===== src/rtl/led_pkg.sv =====
// Shared types and helpers for the multi-channel LED driver.
// Mode encoding matches the 2-bit cfg_mode field of the write port.
package led_pkg;

    localparam int LED_MODE_W = 2;

    typedef enum logic [LED_MODE_W-1:0] {
        LED_OFF   = 2'd0,
        LED_ON    = 2'd1,
        LED_BLINK = 2'd2,
        LED_PWM   = 2'd3
    } led_mode_t;

    // Index width that stays at least one bit wide for single-entry ranges.
    function automatic int idx_w(input int n);
        return (n > 1) ? $clog2(n) : 1;
    endfunction

endpackage


===== src/rtl/led_channel.sv =====
// One LED channel: holds its own mode, period, duty, tick counter and blink phase.
// Advances only on the shared prescaler tick; a write restarts it from a known state.
module led_channel import led_pkg::*; #(
    parameter int PER_W = 8
) (
    input  logic             clk,
    input  logic             rst,
    input  logic             tick,
    input  logic             we,
    input  led_mode_t        mode,
    input  logic [PER_W-1:0] period,
    input  logic [PER_W-1:0] duty,
    output logic             led
);

    led_mode_t        mode_q, mode_d;
    logic [PER_W-1:0] period_q, period_d;
    logic [PER_W-1:0] duty_q, duty_d;
    logic [PER_W-1:0] cnt_q, cnt_d;
    logic             phase_q, phase_d;
    logic             led_q, led_d;
    logic [PER_W-1:0] pe;
    logic             at_last;

    always_ff @(posedge clk or posedge rst) begin
        if (rst) begin
            mode_q   <= LED_OFF;
            period_q <= '0;
            duty_q   <= '0;
            cnt_q    <= '0;
            phase_q  <= 1'b0;
            led_q    <= 1'b0;
        end else begin
            mode_q   <= mode_d;
            period_q <= period_d;
            duty_q   <= duty_d;
            cnt_q    <= cnt_d;
            phase_q  <= phase_d;
            led_q    <= led_d;
        end
    end

    // A zero period behaves as one so the counter always has a valid wrap point.
    always_comb begin
        pe      = (period_q == '0) ? PER_W'(1) : period_q;
        at_last = (cnt_q == pe - 1'b1);
    end

    // A write restarts the channel and takes priority over a coincident tick.
    always_comb begin
        mode_d   = mode_q;
        period_d = period_q;
        duty_d   = duty_q;
        cnt_d    = cnt_q;
        phase_d  = phase_q;
        if (we) begin
            mode_d   = mode;
            period_d = period;
            duty_d   = duty;
            cnt_d    = '0;
            phase_d  = 1'b0;
        end else begin
            case (mode_q)
                LED_BLINK: begin
                    if (tick) begin
                        if (at_last) begin
                            cnt_d   = '0;
                            phase_d = ~phase_q;
                        end else begin
                            cnt_d = cnt_q + 1'b1;
                        end
                    end
                end
                LED_PWM: begin
                    phase_d = 1'b0;
                    if (tick) begin
                        cnt_d = at_last ? '0 : cnt_q + 1'b1;
                    end
                end
                default: begin
                    cnt_d   = '0;
                    phase_d = 1'b0;
                end
            endcase
        end
    end

    // PWM compares the registered count, so the output trails the counter by a clock.
    always_comb begin
        case (mode_q)
            LED_ON:    led_d = 1'b1;
            LED_BLINK: led_d = phase_q;
            LED_PWM:   led_d = (cnt_q < duty_q);
            default:   led_d = 1'b0;
        endcase
    end

    assign led = led_q;

endmodule


===== src/rtl/led_bank.sv =====
// Multi-channel LED driver: free-running prescaler tick, write decode and N_CH channels.
// Writes to channel indices at or above N_CH match no channel and are dropped.
module led_bank import led_pkg::*; #(
    parameter int N_CH     = 4,
    parameter int PER_W    = 8,
    parameter int PRESCALE = 50000
) (
    input  logic                    clk,
    input  logic                    rst,
    input  logic                    cfg_we,
    input  logic [idx_w(N_CH)-1:0]  cfg_ch,
    input  logic [LED_MODE_W-1:0]   cfg_mode,
    input  logic [PER_W-1:0]        cfg_period,
    input  logic [PER_W-1:0]        cfg_duty,
    output logic [N_CH-1:0]         led
);

    localparam int                CH_W      = idx_w(N_CH);
    localparam int                PCNT_W    = idx_w(PRESCALE);
    localparam logic [PCNT_W-1:0] PCNT_LAST = PCNT_W'(PRESCALE - 1);

    logic [PCNT_W-1:0] pcnt_q, pcnt_d;
    logic              tick_q, tick_d;
    logic [N_CH-1:0]   ch_we;

    always_ff @(posedge clk or posedge rst) begin
        if (rst) begin
            pcnt_q <= '0;
            tick_q <= 1'b0;
        end else begin
            pcnt_q <= pcnt_d;
            tick_q <= tick_d;
        end
    end

    // tick is registered from the next count so it is high exactly while pcnt == PRESCALE-1.
    always_comb begin
        pcnt_d = (pcnt_q == PCNT_LAST) ? '0 : pcnt_q + 1'b1;
        tick_d = (pcnt_d == PCNT_LAST);
    end

    for (genvar i = 0; i < N_CH; i++) begin : g_ch
        assign ch_we[i] = cfg_we && (cfg_ch == CH_W'(i));

        led_channel #(
            .PER_W (PER_W)
        ) u_channel (
            .clk    (clk),
            .rst    (rst),
            .tick   (tick_q),
            .we     (ch_we[i]),
            .mode   (led_mode_t'(cfg_mode)),
            .period (cfg_period),
            .duty   (cfg_duty),
            .led    (led[i])
        );
    end

endmodule


===== config.mk =====
export PLATFORM = asap7
export DESIGN_NAME = led_bank
export DESIGN_NICKNAME = d
export VERILOG_FILES = /design/src/rtl/led_pkg.sv /design/src/rtl/led_channel.sv /design/src/rtl/led_bank.sv
export SDC_FILE = /design/constraint.sdc
export NUM_CORES = 1
export LEC_CHECK = 0
export ABC_AREA = 1
export BUFFER_PORTS_ARGS = -buffer_cell BUFx4_ASAP7_75t_R
export CORE_MARGIN = 0.5
export CORE_UTILIZATION = 35
export CORNER = TC
export CTS_CLUSTER_DIAMETER = 30
export CTS_CLUSTER_SIZE = 30
export DETAILED_ROUTE_END_ITERATION = 8
export GPL_ROUTABILITY_DRIVEN = 1
export PLACE_DENSITY_LB_ADDON = 0.05
export SYNTH_ARGS = -nofsm -noshare
export SYNTH_HDL_FRONTEND = slang
export SYNTH_SLANG_ARGS = --single-unit

===== constraint.sdc =====
# times in ps, capacitances in fF
create_clock -name clk -period 710 [get_ports clk]
set_clock_uncertainty 15 [all_clocks]
set_input_delay 142 -clock clk [delete_from_list [all_inputs] [get_ports clk]]
set_output_delay 142 -clock clk [all_outputs]
set_load 0.5 [all_outputs]

Word level (Yosys, flattened, before mapping)

Cells that the tools add are included.

Flip-flop bits (word level): 129
Input port bits: 23
Output and inout port bits: 4

Add/subtract/negate cells: 9
Magnitude comparators: 4
Equal/unequal tests: 33
Muxes and demuxes: 41
Bitwise gates (word level): 4
Reductions and logical operators: 17

Operator list:

| cell                    | number |
|---|---|
| $mux W8                 | 20 |
| $add A8 B1 Y8 const B   | 4 |
| $eq A16 B16 Y1 const B  | 2 |
| $eq A8 B8 Y1            | 4 |
| $logic_not A8 Y1        | 4 |
| $lt A8 B8 Y1            | 4 |
| $sub A8 B1 Y8 const B   | 4 |
| $ne A3 B1 Y1 const B    | 8 |
| $eq A2 B2 Y1 const B    | 10 |
| $add A16 B1 Y16 const B | 1 |
| $mux W1                 | 16 |
| $mux W16                | 1 |
| $ne A3 B2 Y1 const B    | 4 |
| $pmux W1 S3             | 4 |
| $eq A2 B1 Y1 const B    | 5 |
| $reduce_and A2 Y1       | 4 |
| $reduce_or A2 Y1        | 4 |
| $logic_and A1 B1 Y1     | 4 |
| $not A1 Y1              | 4 |
| $logic_not A2 Y1        | 1 |

Logic depth before layout (Yosys ltp)

Gate-level depths: netlist (run 1).

Depth in word-level cells: 8
Depth in mapped cells: 13
Depth with buffers taken out: 13

By module

A second synthesis (run 1) with hierarchy kept.

Cell total of the unflattened synthesis: 952
Area, all modules: 131.687 um2

Modules (own cells, without submodules):

| module      | times used | cells each | area each (um2) |
|---|---|---|---|
| led_channel | 4          | 204        | 28.344 |
| led_bank    | 1          | 136        | 18.312 |

Least setup slack after synthesis (run 1)

Ideal clock, no wire load.

Path type: input-to-reg
Start: input port cfg_ch[1]
End: register g_ch[0].u_channel.cnt_q[7]
Setup time: 22.9 ps
Data arrival time: 401.3 ps
Setup slack: 270.8 ps
Cell stages on the path: 12
Cells stage by stage: INVx1 AND3x1 BUFx3 NOR2x2 AND2x2 NOR2x1 AND4x1 NAND2x1 NOR2x1 NAND2x1 XOR2x2 NOR2x2

Longest elaborated chain between the ends: 3

Ends and longest elaborated chain:

| element                                                  | RTL line          | source |
|---|---|---|
| start: declaration                                       | led_bank.sv:11    | `input logic [idx_w(N_CH)-1:0] cfg_ch,` |
| $logic_not A2 Y1 (*)                                     | led_bank.sv:43    | `assign ch_we[i] = cfg_we && (cfg_ch == CH_W'(i));` |
| $logic_and A1 B1 Y1 (*)                                  | led_bank.sv:43    |  |
| $ne A3 B1 Y1 (no line) / $mux W8 (equally long branches) | --                |  |
| end signal: assignment                                   | led_channel.sv:37 | `cnt_q <= cnt_d;` |
| end: declaration                                         | led_channel.sv:19 | `logic [PER_W-1:0] cnt_q, cnt_d;` |

Every way passes the cells marked *; elsewhere a longest branch is shown, timed or not.
A chain may end at the register's enable or synchronous reset.

Final worst setup path (run 1)

Start: register g_ch[2].u_channel.period_q[1]
End: register g_ch[2].u_channel.cnt_q[5]

Longest elaborated chain between the ends: 8

Ends and longest elaborated chain:

| element                  | RTL line                             | source |
|---|---|---|
| start: declaration       | led_channel.sv:17                    | `logic [PER_W-1:0] period_q, period_d;` |
| start signal: assignment | led_channel.sv:35                    | `period_q <= period_d;` |
| $logic_not A8 Y1         | led_channel.sv:45                    | `pe = (period_q == '0) ? PER_W'(1) : period_q;` |
| $mux W8 (*)              | led_channel.sv:45                    |  |
| $sub A8 B1 Y8 (*)        | led_channel.sv:46                    | `at_last = (cnt_q == pe - 1'b1);` |
| $eq A8 B8 Y1 (*)         | led_channel.sv:46                    |  |
| $mux W8 (*)              | led_channel.sv:66, led_channel.sv:77 |  |
| $mux W8 (*)              | led_channel.sv:65                    | `if (tick) begin` |
| $mux W8 (*)              | --                                   |  |
| $mux W8 (*)              | led_channel.sv:56                    | `if (we) begin` |
| end signal: assignment   | led_channel.sv:37                    |  |
| end: declaration         | led_channel.sv:19                    |  |

Every way passes the cells marked *; elsewhere a longest branch is shown, timed or not. The select of a mux whose other input is x is not followed.

==> flow_summary.toml, run 1 <==
[clocking]
cts_setup_buffers = 0
cts_resized = 0
cts_hold_buf = 0
clkTransAtPathRegs_ps = 15
cts.sinks = 129
htreeDepth = 4
cts_tree = "done"
cts_buffers = 17
root_buffer = "BUFx4"
clkLatencyLatePin_ps = 87
clock_path_buffers = 2

[sta]
drv_slew = 0
hold_violations = 0
worstMarginPinSlew_ps = 170
hold_slack_ps = 44.9
finalCritPeriodShare_pct = 59.9
max_slew_margin_pct = 46.9
setup_tns_ps = 0
post-route-min-period_ps = 425
setup_viol = 0
rsz0062_at_grt = "no"
clock.fmax_ghz = 2.35

[floorplanning]
start_util_pct = 35.6
fp.dieH_um = 19.3
coreArea_um2 = 330
row_count = 67
dieArea_um2 = 374
io_pins = 27
die_w_um = 19.3

[route]
route.vias.total = 7266
drt_iter0_drc = 114
wl_per_cell_um = 1.99
first_pass_iters = 3
totalWireLength_um = 2270
vias_per_cell = 6.38
ant_nets = 0
drc = 0

[global_route]
grt_pass1_wl_um = 3590
grt_pass1_vias = 6671
use_m3_pct = 14.6
grt_overflow_total = 0
grtUsagem2_pct = 21.0
busiest_layer = "M2"
grt_max_degree = 70
use_m4_pct = 1.55
grt_use_total_pct = 7.92

[yosys]
ys_seq_elements = 129
synth_cells = 840
ys_types = 42
avgSynthCellArea_um2 = 0.140
synth_top_flop_cell = "DFFASRHQNx1"
syn-cell-area_um2 = 118
yosysWarnings = 1
synth_top_area_share_pct = 41.5
async_reset_ff_share_pct = 100
ys_seq_area_share_pct = 41.5
synth_area_leaders = "DFFASRHQNx1 (42%), NOR2x1 (9.4%), XOR2x2 (6.3%)"
synth_top_cell_by_area = "DFFASRHQNx1"

[place]
dpl.hpwl_um = 1630
place.gp.congestion = 0.525
io_buffers = 26

[setup_path]
reg2regPathDepth = 11
cp_max_fo = 10
worstSetupEndpointType = "register"
arrival_ps = 473
critical_path.startpoint_type = "register"
crit_required_ps = 758
criticalPathCategory = "reg -> reg"
rr_endpoint = "g_ch[2].u_channel.cnt_q[5]$_DFFE_PP0P_"
crit_path_start = "g_ch[2].u_channel.period_q[1]$_DFFE_PP0P_"
r2r_setup_slack_ps = 285
regToRegStartpoint = "g_ch[2].u_channel.period_q[1]$_DFFE_PP0P_"

[pwr]
vdd_drop_max_v = 0.00146
power.density_mw_per_mm2 = 4840
p_leak_uw = 0.0870

[cells_and_area]
area_growth_pct = 13.1
nFillCells = 1721
fin_nets = 1015
final_util_pct = 40.3
final_cell_mix = "DFFASRHQNx1 (129), TIEHIx1 (129), NOR2x1 (126), INVx1 (120), AO21x1 (81)"
layout-drive-gt1-share_pct = 19.4
n_antenna_cell = 0

[run_status]
status = "finished clean"

[hold_path]
hold_class = "reg -> reg"
holdPathEnd = "pcnt_q[0]$_DFF_PP0_"
min_path_cells = 0
hold_start = "pcnt_q[0]$_DFF_PP0_"

[job]
max_cap_violations = 0
## state kept, by name (all words and copies together) (netlist names)
register and cells:
g_ch.u_channel.cnt_q 32, g_ch.u_channel.duty_q 32, g_ch.u_channel.period_q 32, pcnt_q 16
g_ch.u_channel.mode_q 8, g_ch.u_channel.led 4, g_ch.u_channel.phase_q 4, tick_q 1
## worst max-delay path: stages, from the launching register on
cell and delay, ps:
DFFASRHQNx1 104, NAND2x2 29, NOR2x2 13, AOI21x1 49
NAND2x2 24, OAI21x1 31, XOR2x1 16, NAND2x1 18
NOR2x1 14, AOI21x1 29, NOR2x2 42, NOR2x2 15
## cells by family after synthesis
kind of cell               count (synthesis)  synth area share, %
DFF                                      129                 41.5
xor gates and xnor gates                  53                 7.25
AOI/OAI and AO/OA                        187                 17.3
and+or+nand+nor                          316                 26.7
other                                      1               0.0372
adders and majority gates                  5                0.557
buffers and inverters                    149                 6.60
## layout make-up
class	instances	area, µm²	area share (%)
clock buffers	21	4.02	3.02
repair buffers	31	3.15	2.37
flip-flops and latches	129	48.9	36.7
multi-input cells	561	61.0	45.8
well taps	134	3.91	2.94
clock inverters	11	0.948	0.712
tie cells	129	5.64	4.24
inverters	123	5.54	4.16
## per-layer routing
layer,routed length [µm],part of all wire [%]
M2,1100,48
M3,1050,46
M4,92,4.1
M5,31,1.4
M6,0,0
M7,0,0
## worst max path at each step
stage                                                  end  slack (ps)  cells past startpoint
floorplan           g_ch[0].u_channel.cnt_q[0]$_DFFE_PP0P_         206                      1
global placement    g_ch[3].u_channel.cnt_q[7]$_DFFE_PP0P_         217                     10
detailed placement  g_ch[3].u_channel.cnt_q[7]$_DFFE_PP0P_         214                     10
CTS                 g_ch[2].u_channel.cnt_q[5]$_DFFE_PP0P_         284                     11
global route        g_ch[2].u_channel.cnt_q[6]$_DFFE_PP0P_         268                     11
finish              g_ch[2].u_channel.cnt_q[5]$_DFFE_PP0P_         285                     11
## synth_stat cells, drive strengths merged, types with 8 or more instances
master     instances
BUF               26
XOR2              48
NAND2             62
DFFASRHQN        129
OA21               8
AOI22             10
OR3                9
AND4               9
AO21              81
AND2              28
NOR2             145
OR4                9
INV              123
OAI21             34
NOR3               8
AND3              24
NAND3             17
AOI21             40
## power by group
group          internal [µW]  switching, µW  total, µW
sequential               191           36.9        228
clock                    123           96.0        219
combinational           90.1            107        197
## stage by stage
step	setup WS, ps	instance area (µm²)	std cells	total power (µW)
3_3_place_gp	217	128	1107	430
6_report	285	133	1139	645
4_1_cts	284	133	1139	651
5_1_grt	268	133	1139	670
3_5_place_dp	214	128	1107	430
2_1_floorplan	206	123	968	408
Note: power is estimated with default switching activity, not from simulation.
==> run 2: changes to the inputs <==
Settings changed: ABC_AREA 1 to 0.
Clock period 710 ps to 399 ps, I/O delays scaled along.
==> flow_summary.toml, run 2 <==
[cells_and_area]
area_growth_pct = 15.9
design_area_um2 = 127
final_cell_mix = "DFFASRHQNx1 (129), TIEHIx1 (129), NAND2x1 (89), OA21x2 (85), INVx1 (73)"
fin_nets = 931
nFillCells = 1539
n_antenna_cell = 0
reg.largest.list = "g_ch.u_channel.cnt_q x32, g_ch.u_channel.duty_q x32, g_ch.u_channel.period_q x32"
layout-drive-gt1-share_pct = 33.2

[setup_path]
cp_common_cell = "OR3x1"
crit_path_max_incr_delay_ps = 68
worstSetupEndpointType = "register"
criticalPathCategory = "reg -> reg"
cp_max_fo = 4
critical_path.slowest_cell = "DFFASRHQNx1"
critical_path.startpoint_type = "register"
arrival_ps = 438
r2r_setup_slack_ps = 12
critical_path.cell_chain = "OR4x1 > OR5x1 > OR3x1 > OR3x1 > OR3x1 > XOR2x2 > AND4x2"
crit_required_ps = 450

[yosys]
syn-cell-area_um2 = 109
synth_common_cells = "DFFASRHQNx1 (129), NAND2x1 (89), OA21x2 (85)"
avgSynthCellArea_um2 = 0.147
async_reset_ff_share_pct = 100
synth_top_flop_cell = "DFFASRHQNx1"
synth_top_cell_by_area = "DFFASRHQNx1"
ys_seq_elements = 129
synth_area_leaders = "DFFASRHQNx1 (45%), OA21x2 (7.9%), NAND2x1 (7.1%)"
yosysWarnings = 1
ys_seq_area_share_pct = 44.7
ys_types = 38
synth_top_area_share_pct = 44.7
synth.most_common_cell = "DFFASRHQNx1"
synth_cells = 742

[route]
wl_m4_um = 89
wl_m2_um = 1000
vias_per_cell = 6.94
ant_nets = 0
drt_iter0_drc = 188
wl_m3_um = 1110
totalWireLength_um = 2240
drc = 0
route.vias.total = 7295
wl_per_cell_um = 2.13
first_pass_iters = 4

[place]
placed_cell_area_um2 = 121
place.gp.congestion = 0.537
io_buffers = 26
dpl.hpwl_um = 1610

[global_route]
grt_pass1_wl_um = 3530
grt_use_total_pct = 8.28
grt_max_degree = 66
grt_pass1_vias = 6562
grt_overflow_total = 0

[sta]
finalCritPeriodShare_pct = 97.1
max_slew_margin_pct = 60.9
hold_violations = 0
worstMarginPinSlew_ps = 125
drv_slew = 0
post-route-min-period_ps = 387
setup_viol = 0
rsz0062_at_grt = "no"
clock.fmax_ghz = 2.58

[clocking]
clkLatencyLatePin_ps = 86
root_buffer = "BUFx4"
cts_tree = "done"
cts.sinks = 129
cts_buffers = 17
clkTransAtPathRegs_ps = 16
htreeDepth = 4
clock_path_buffers = 2

[floorplanning]
dieArea_um2 = 349
die_w_um = 18.7
coreArea_um2 = 309
fp.dieH_um = 18.7
start_util_pct = 35.4
row_count = 65
io_pins = 27

[pwr]
report.power.total_uw = 1020
p_leak_uw = 0.0919
power.density_mw_per_mm2 = 8040
vdd_drop_max_v = 0.00262

[hold_path]
hold_class = "in -> reg"

[run_status]
status = "finished clean"

[job]
max_cap_violations = 0
-- run 2: routing by layer --
| layer | up-vias | track usage, % | part of all wire [%] |
|---|---|---|---|
| M4 | 30 | 1.85 | 4.0 |
| M2 | 4338 | 20.4 | 45 |
| M1 | 2730 | - | - |
| M6 | 0 | 0 | 0 |
| M5 | 0 | 2.04 | 1.5 |
| M3 | 197 | 16.3 | 50 |
| M7 | - | 0 | 0 |
-- run 2: cells by family after synthesis --
family,share of synthesized area (%)
buffers and inverters,5.05
AOI/OAI and AO/OA,16.4
other,0.0400
DFF,44.7
and+or+nand+nor,24.0
xor gates and xnor gates,8.81
adders and majority gates,0.960
-- run 2: final timing paths --
kind,startpoint,end,cells after the start
min in group asynchronous,rst,g_ch[0].u_channel.duty_q[6]$_DFFE_PP0P_,3
hold reg to reg,g_ch[3].u_channel.cnt_q[0]$_DFFE_PP0P_,g_ch[3].u_channel.cnt_q[0]$_DFFE_PP0P_,1
hold / removal,cfg_period[3],g_ch[3].u_channel.period_q[3]$_DFFE_PP0P_,2
max in group asynchronous,rst,g_ch[3].u_channel.period_q[3]$_DFFE_PP0P_,4
setup reg to reg,pcnt_q[3]$_DFF_PP0_,tick_q$_DFF_PP0_,7
setup / recovery,pcnt_q[3]$_DFF_PP0_,tick_q$_DFF_PP0_,7
-- run 2: where the power goes --
| group | total [µW] | switching, µW | internal (µW) |
|---|---|---|---|
| sequential | 385 | 44.7 | 340 |
| clock | 418 | 172 | 247 |
| combinational | 216 | 99.3 | 116 |
| total | 1020 | 316 | 703 |
-- run 2: what timing repair did --
action	CTS	global route
endpoints found under the setup margin	0	0
gates resized for setup	0	0
endpoints found under the hold margin	4	0
setup buffers	0	0
hold buffers	1	0
-- run 2: critical path: cells and delay by family, from the launching register on --
kind                      cells  cell delay, ps
and+or+nand+nor               6             246
DFF                           1              68
xor gates and xnor gates      1              37
-- run 2: cell type report --
cell class              instances  area [µm²]  area share (%)
tie cells                     129        5.64            4.45
multi-input cells             507        54.9            43.3
repair buffers                 50        4.86            3.83
flip-flops and latches        129        48.9            38.6
well taps                     130        3.79            2.99
inverters                      74        3.27            2.58
clock buffers                  23        4.56            3.60
clock inverters                 9       0.802           0.633
-- run 2: per-stage QoR --
step / utilization [%] / hold slack (ps) / instances / worst slack (ps) / setup TNS (ps)
CTS: 41.0 / 11.5 / 1051 / 10.0 / 0
floorplan: - / 42.8 / 870 / -0.967 / -0.967
global placement: 39.2 / 52.8 / 1018 / 16.9 / 0
global route: 41.0 / 8.35 / 1051 / 1.12 / 0
detailed placement: 39.2 / 54.5 / 1018 / 14.2 / 0
finish: 41.0 / 14.4 / 1051 / 11.6 / 0
==> run 3: changes to the inputs <==
Settings changed: CORE_ASPECT_RATIO set to 0.7.
Clock period 399 ps to 375 ps, I/O delays scaled along.
==> flow_summary.toml, run 3 (synthesis gave the netlist of run 2 again) <==
[route]
vias_per_cell = 7.08
wl_m4_um = 142
wl_m3_um = 1060
wl_m2_um = 1090
wl_per_cell_um = 2.22
drc = 0
totalWireLength_um = 2320
ant_nets = 0
drt_iter0_drc = 205
first_pass_iters = 3
route.vias.total = 7408

[place]
dpl.hpwl_um = 1700
post-place-cells = 1016
io_buffers = 26
place_ws_ps = 14.6
place.gp.congestion = 0.537

[clocking]
cts.sinks = 129
cts_buffers = 17
htreeDepth = 4
root_buffer = "BUFx4"
cts_setup_buffers = 0
clkTransAtPathRegs_ps = 15
clkLatencyLatePin_ps = 86
clock_path_buffers = 2
cts_resized = 0
cts_hold_buf = 1
cts_tree = "done"

[floorplanning]
io_pins = 27
fp.dieH_um = 15.8
die_w_um = 22.1
dieArea_um2 = 349
coreArea_um2 = 307
row_count = 54
start_util_pct = 35.6

[cells_and_area]
n_antenna_cell = 0
area_growth_pct = 16.8
layout-drive-gt1-share_pct = 34.5
fin_nets = 951
fin_cells = 1047
final_cell_mix = "DFFASRHQNx1 (129), TIEHIx1 (129), NAND2x1 (89), OA21x2 (85), INVx1 (73)"
final_util_pct = 41.6
reg.largest.list = "g_ch.u_channel.cnt_q x32, g_ch.u_channel.duty_q x32, g_ch.u_channel.period_q x32"

[sta]
finalCritPeriodShare_pct = 96.3
setup_viol = 0
clock.fmax_ghz = 2.77
rsz0062_at_grt = "no"
worstMarginPinSlew_ps = 160
setup_slack_ps = 13.8
hold_violations = 0
post-route-min-period_ps = 361
max_slew_margin_pct = 50.1
setup_tns_ps = 0
drv_slew = 0

[setup_path]
arrival_ps = 411
criticalPathCategory = "reg -> reg"
critical_path.startpoint_type = "register"
cp_max_fo = 3
reg2regPathDepth = 7
crit_required_ps = 425
worstSetupEndpointType = "register"

[run_status]
status = "finished clean"

[global_route]
grt_use_total_pct = 8.52
grt_max_degree = 58
grt_pass1_wl_um = 3640
grt_overflow_total = 0
grt_pass1_vias = 6709

[hold_path]
hold_class = "in -> reg"
min_path_cells = 2

[pwr]
vdd_drop_max_v = 0.00328
power.density_mw_per_mm2 = 8480
p_leak_uw = 0.0949

[job]
max_cap_violations = 0
[run 3: cell count changes in the layout (fill, tap and decap cells not counted), sizes merged]
cell  delta
BUF     +25
INV      -7
[run 3: final timing paths]
check | startpoint | to | slack, ps
hold / removal | cfg_duty[1] | g_ch[0].u_channel.duty_q[1]$_DFFE_PP0P_ | 10
max in group asynchronous | rst | g_ch[3].u_channel.cnt_q[4]$_DFFE_PP0P_ | 225
hold reg to reg | g_ch[3].u_channel.duty_q[0]$_DFFE_PP0P_ | g_ch[3].u_channel.duty_q[0]$_DFFE_PP0P_ | 55
min in group asynchronous | rst | g_ch[2].u_channel.cnt_q[3]$_DFFE_PP0P_ | 14
setup reg to reg | pcnt_q[2]$_DFF_PP0_ | tick_q$_DFF_PP0_ | 14
setup / recovery | pcnt_q[2]$_DFF_PP0_ | tick_q$_DFF_PP0_ | 14
[run 3: final cells by class]
class / count / area (µm²)
Tap cell: 108 / 3.15
Timing Repair Buffer: 70 / 6.60
Sequential cell: 129 / 48.9
Multi-Input combinational cell: 507 / 54.9
Tie cell: 129 / 5.64
Inverter: 74 / 3.28
Clock inverter: 2 / 0.146
Fill cell: 1546 / 179
Clock buffer: 28 / 5.10
[run 3: metrics by stage]
step	total power [µW]	hold WS, ps	area [µm²]
floorplan	609	42.8	115
global placement	654	53.5	122
detailed placement	656	54.1	122
CTS	1090	6.08	128
global route	1120	3.14	128
finish	1080	10.4	128
[run 3: per-layer routing]
| metal | vias up | global-route usage, % | share of wire [%] |
|---|---|---|---|
| M3 | 244 | 15.4 | 46 |
| M4 | 32 | 2.74 | 6.1 |
| M2 | 4363 | 22.3 | 47 |
| M7 | - | 0 | 0 |
| M6 | 0 | 0 | 0 |
| M1 | 2769 | - | - |
| M5 | 0 | 1.60 | 1.4 |
[run 3: critical path, stage by stage (launching register included)]
cell	delay, ps
DFFASRHQNx1	62
OR4x1	45
OR5x1	49
OR3x1	35
OR3x1	32
OR3x1	33
XOR2x2	38
AND4x2	33
[run 3: report_power, final]
group	leakage, µW	switching [µW]	internal (µW)
logic	0.0652	114	130
clock network	0.00757	158	275
registers	0.0221	42.6	362
total	0.0949	315	768
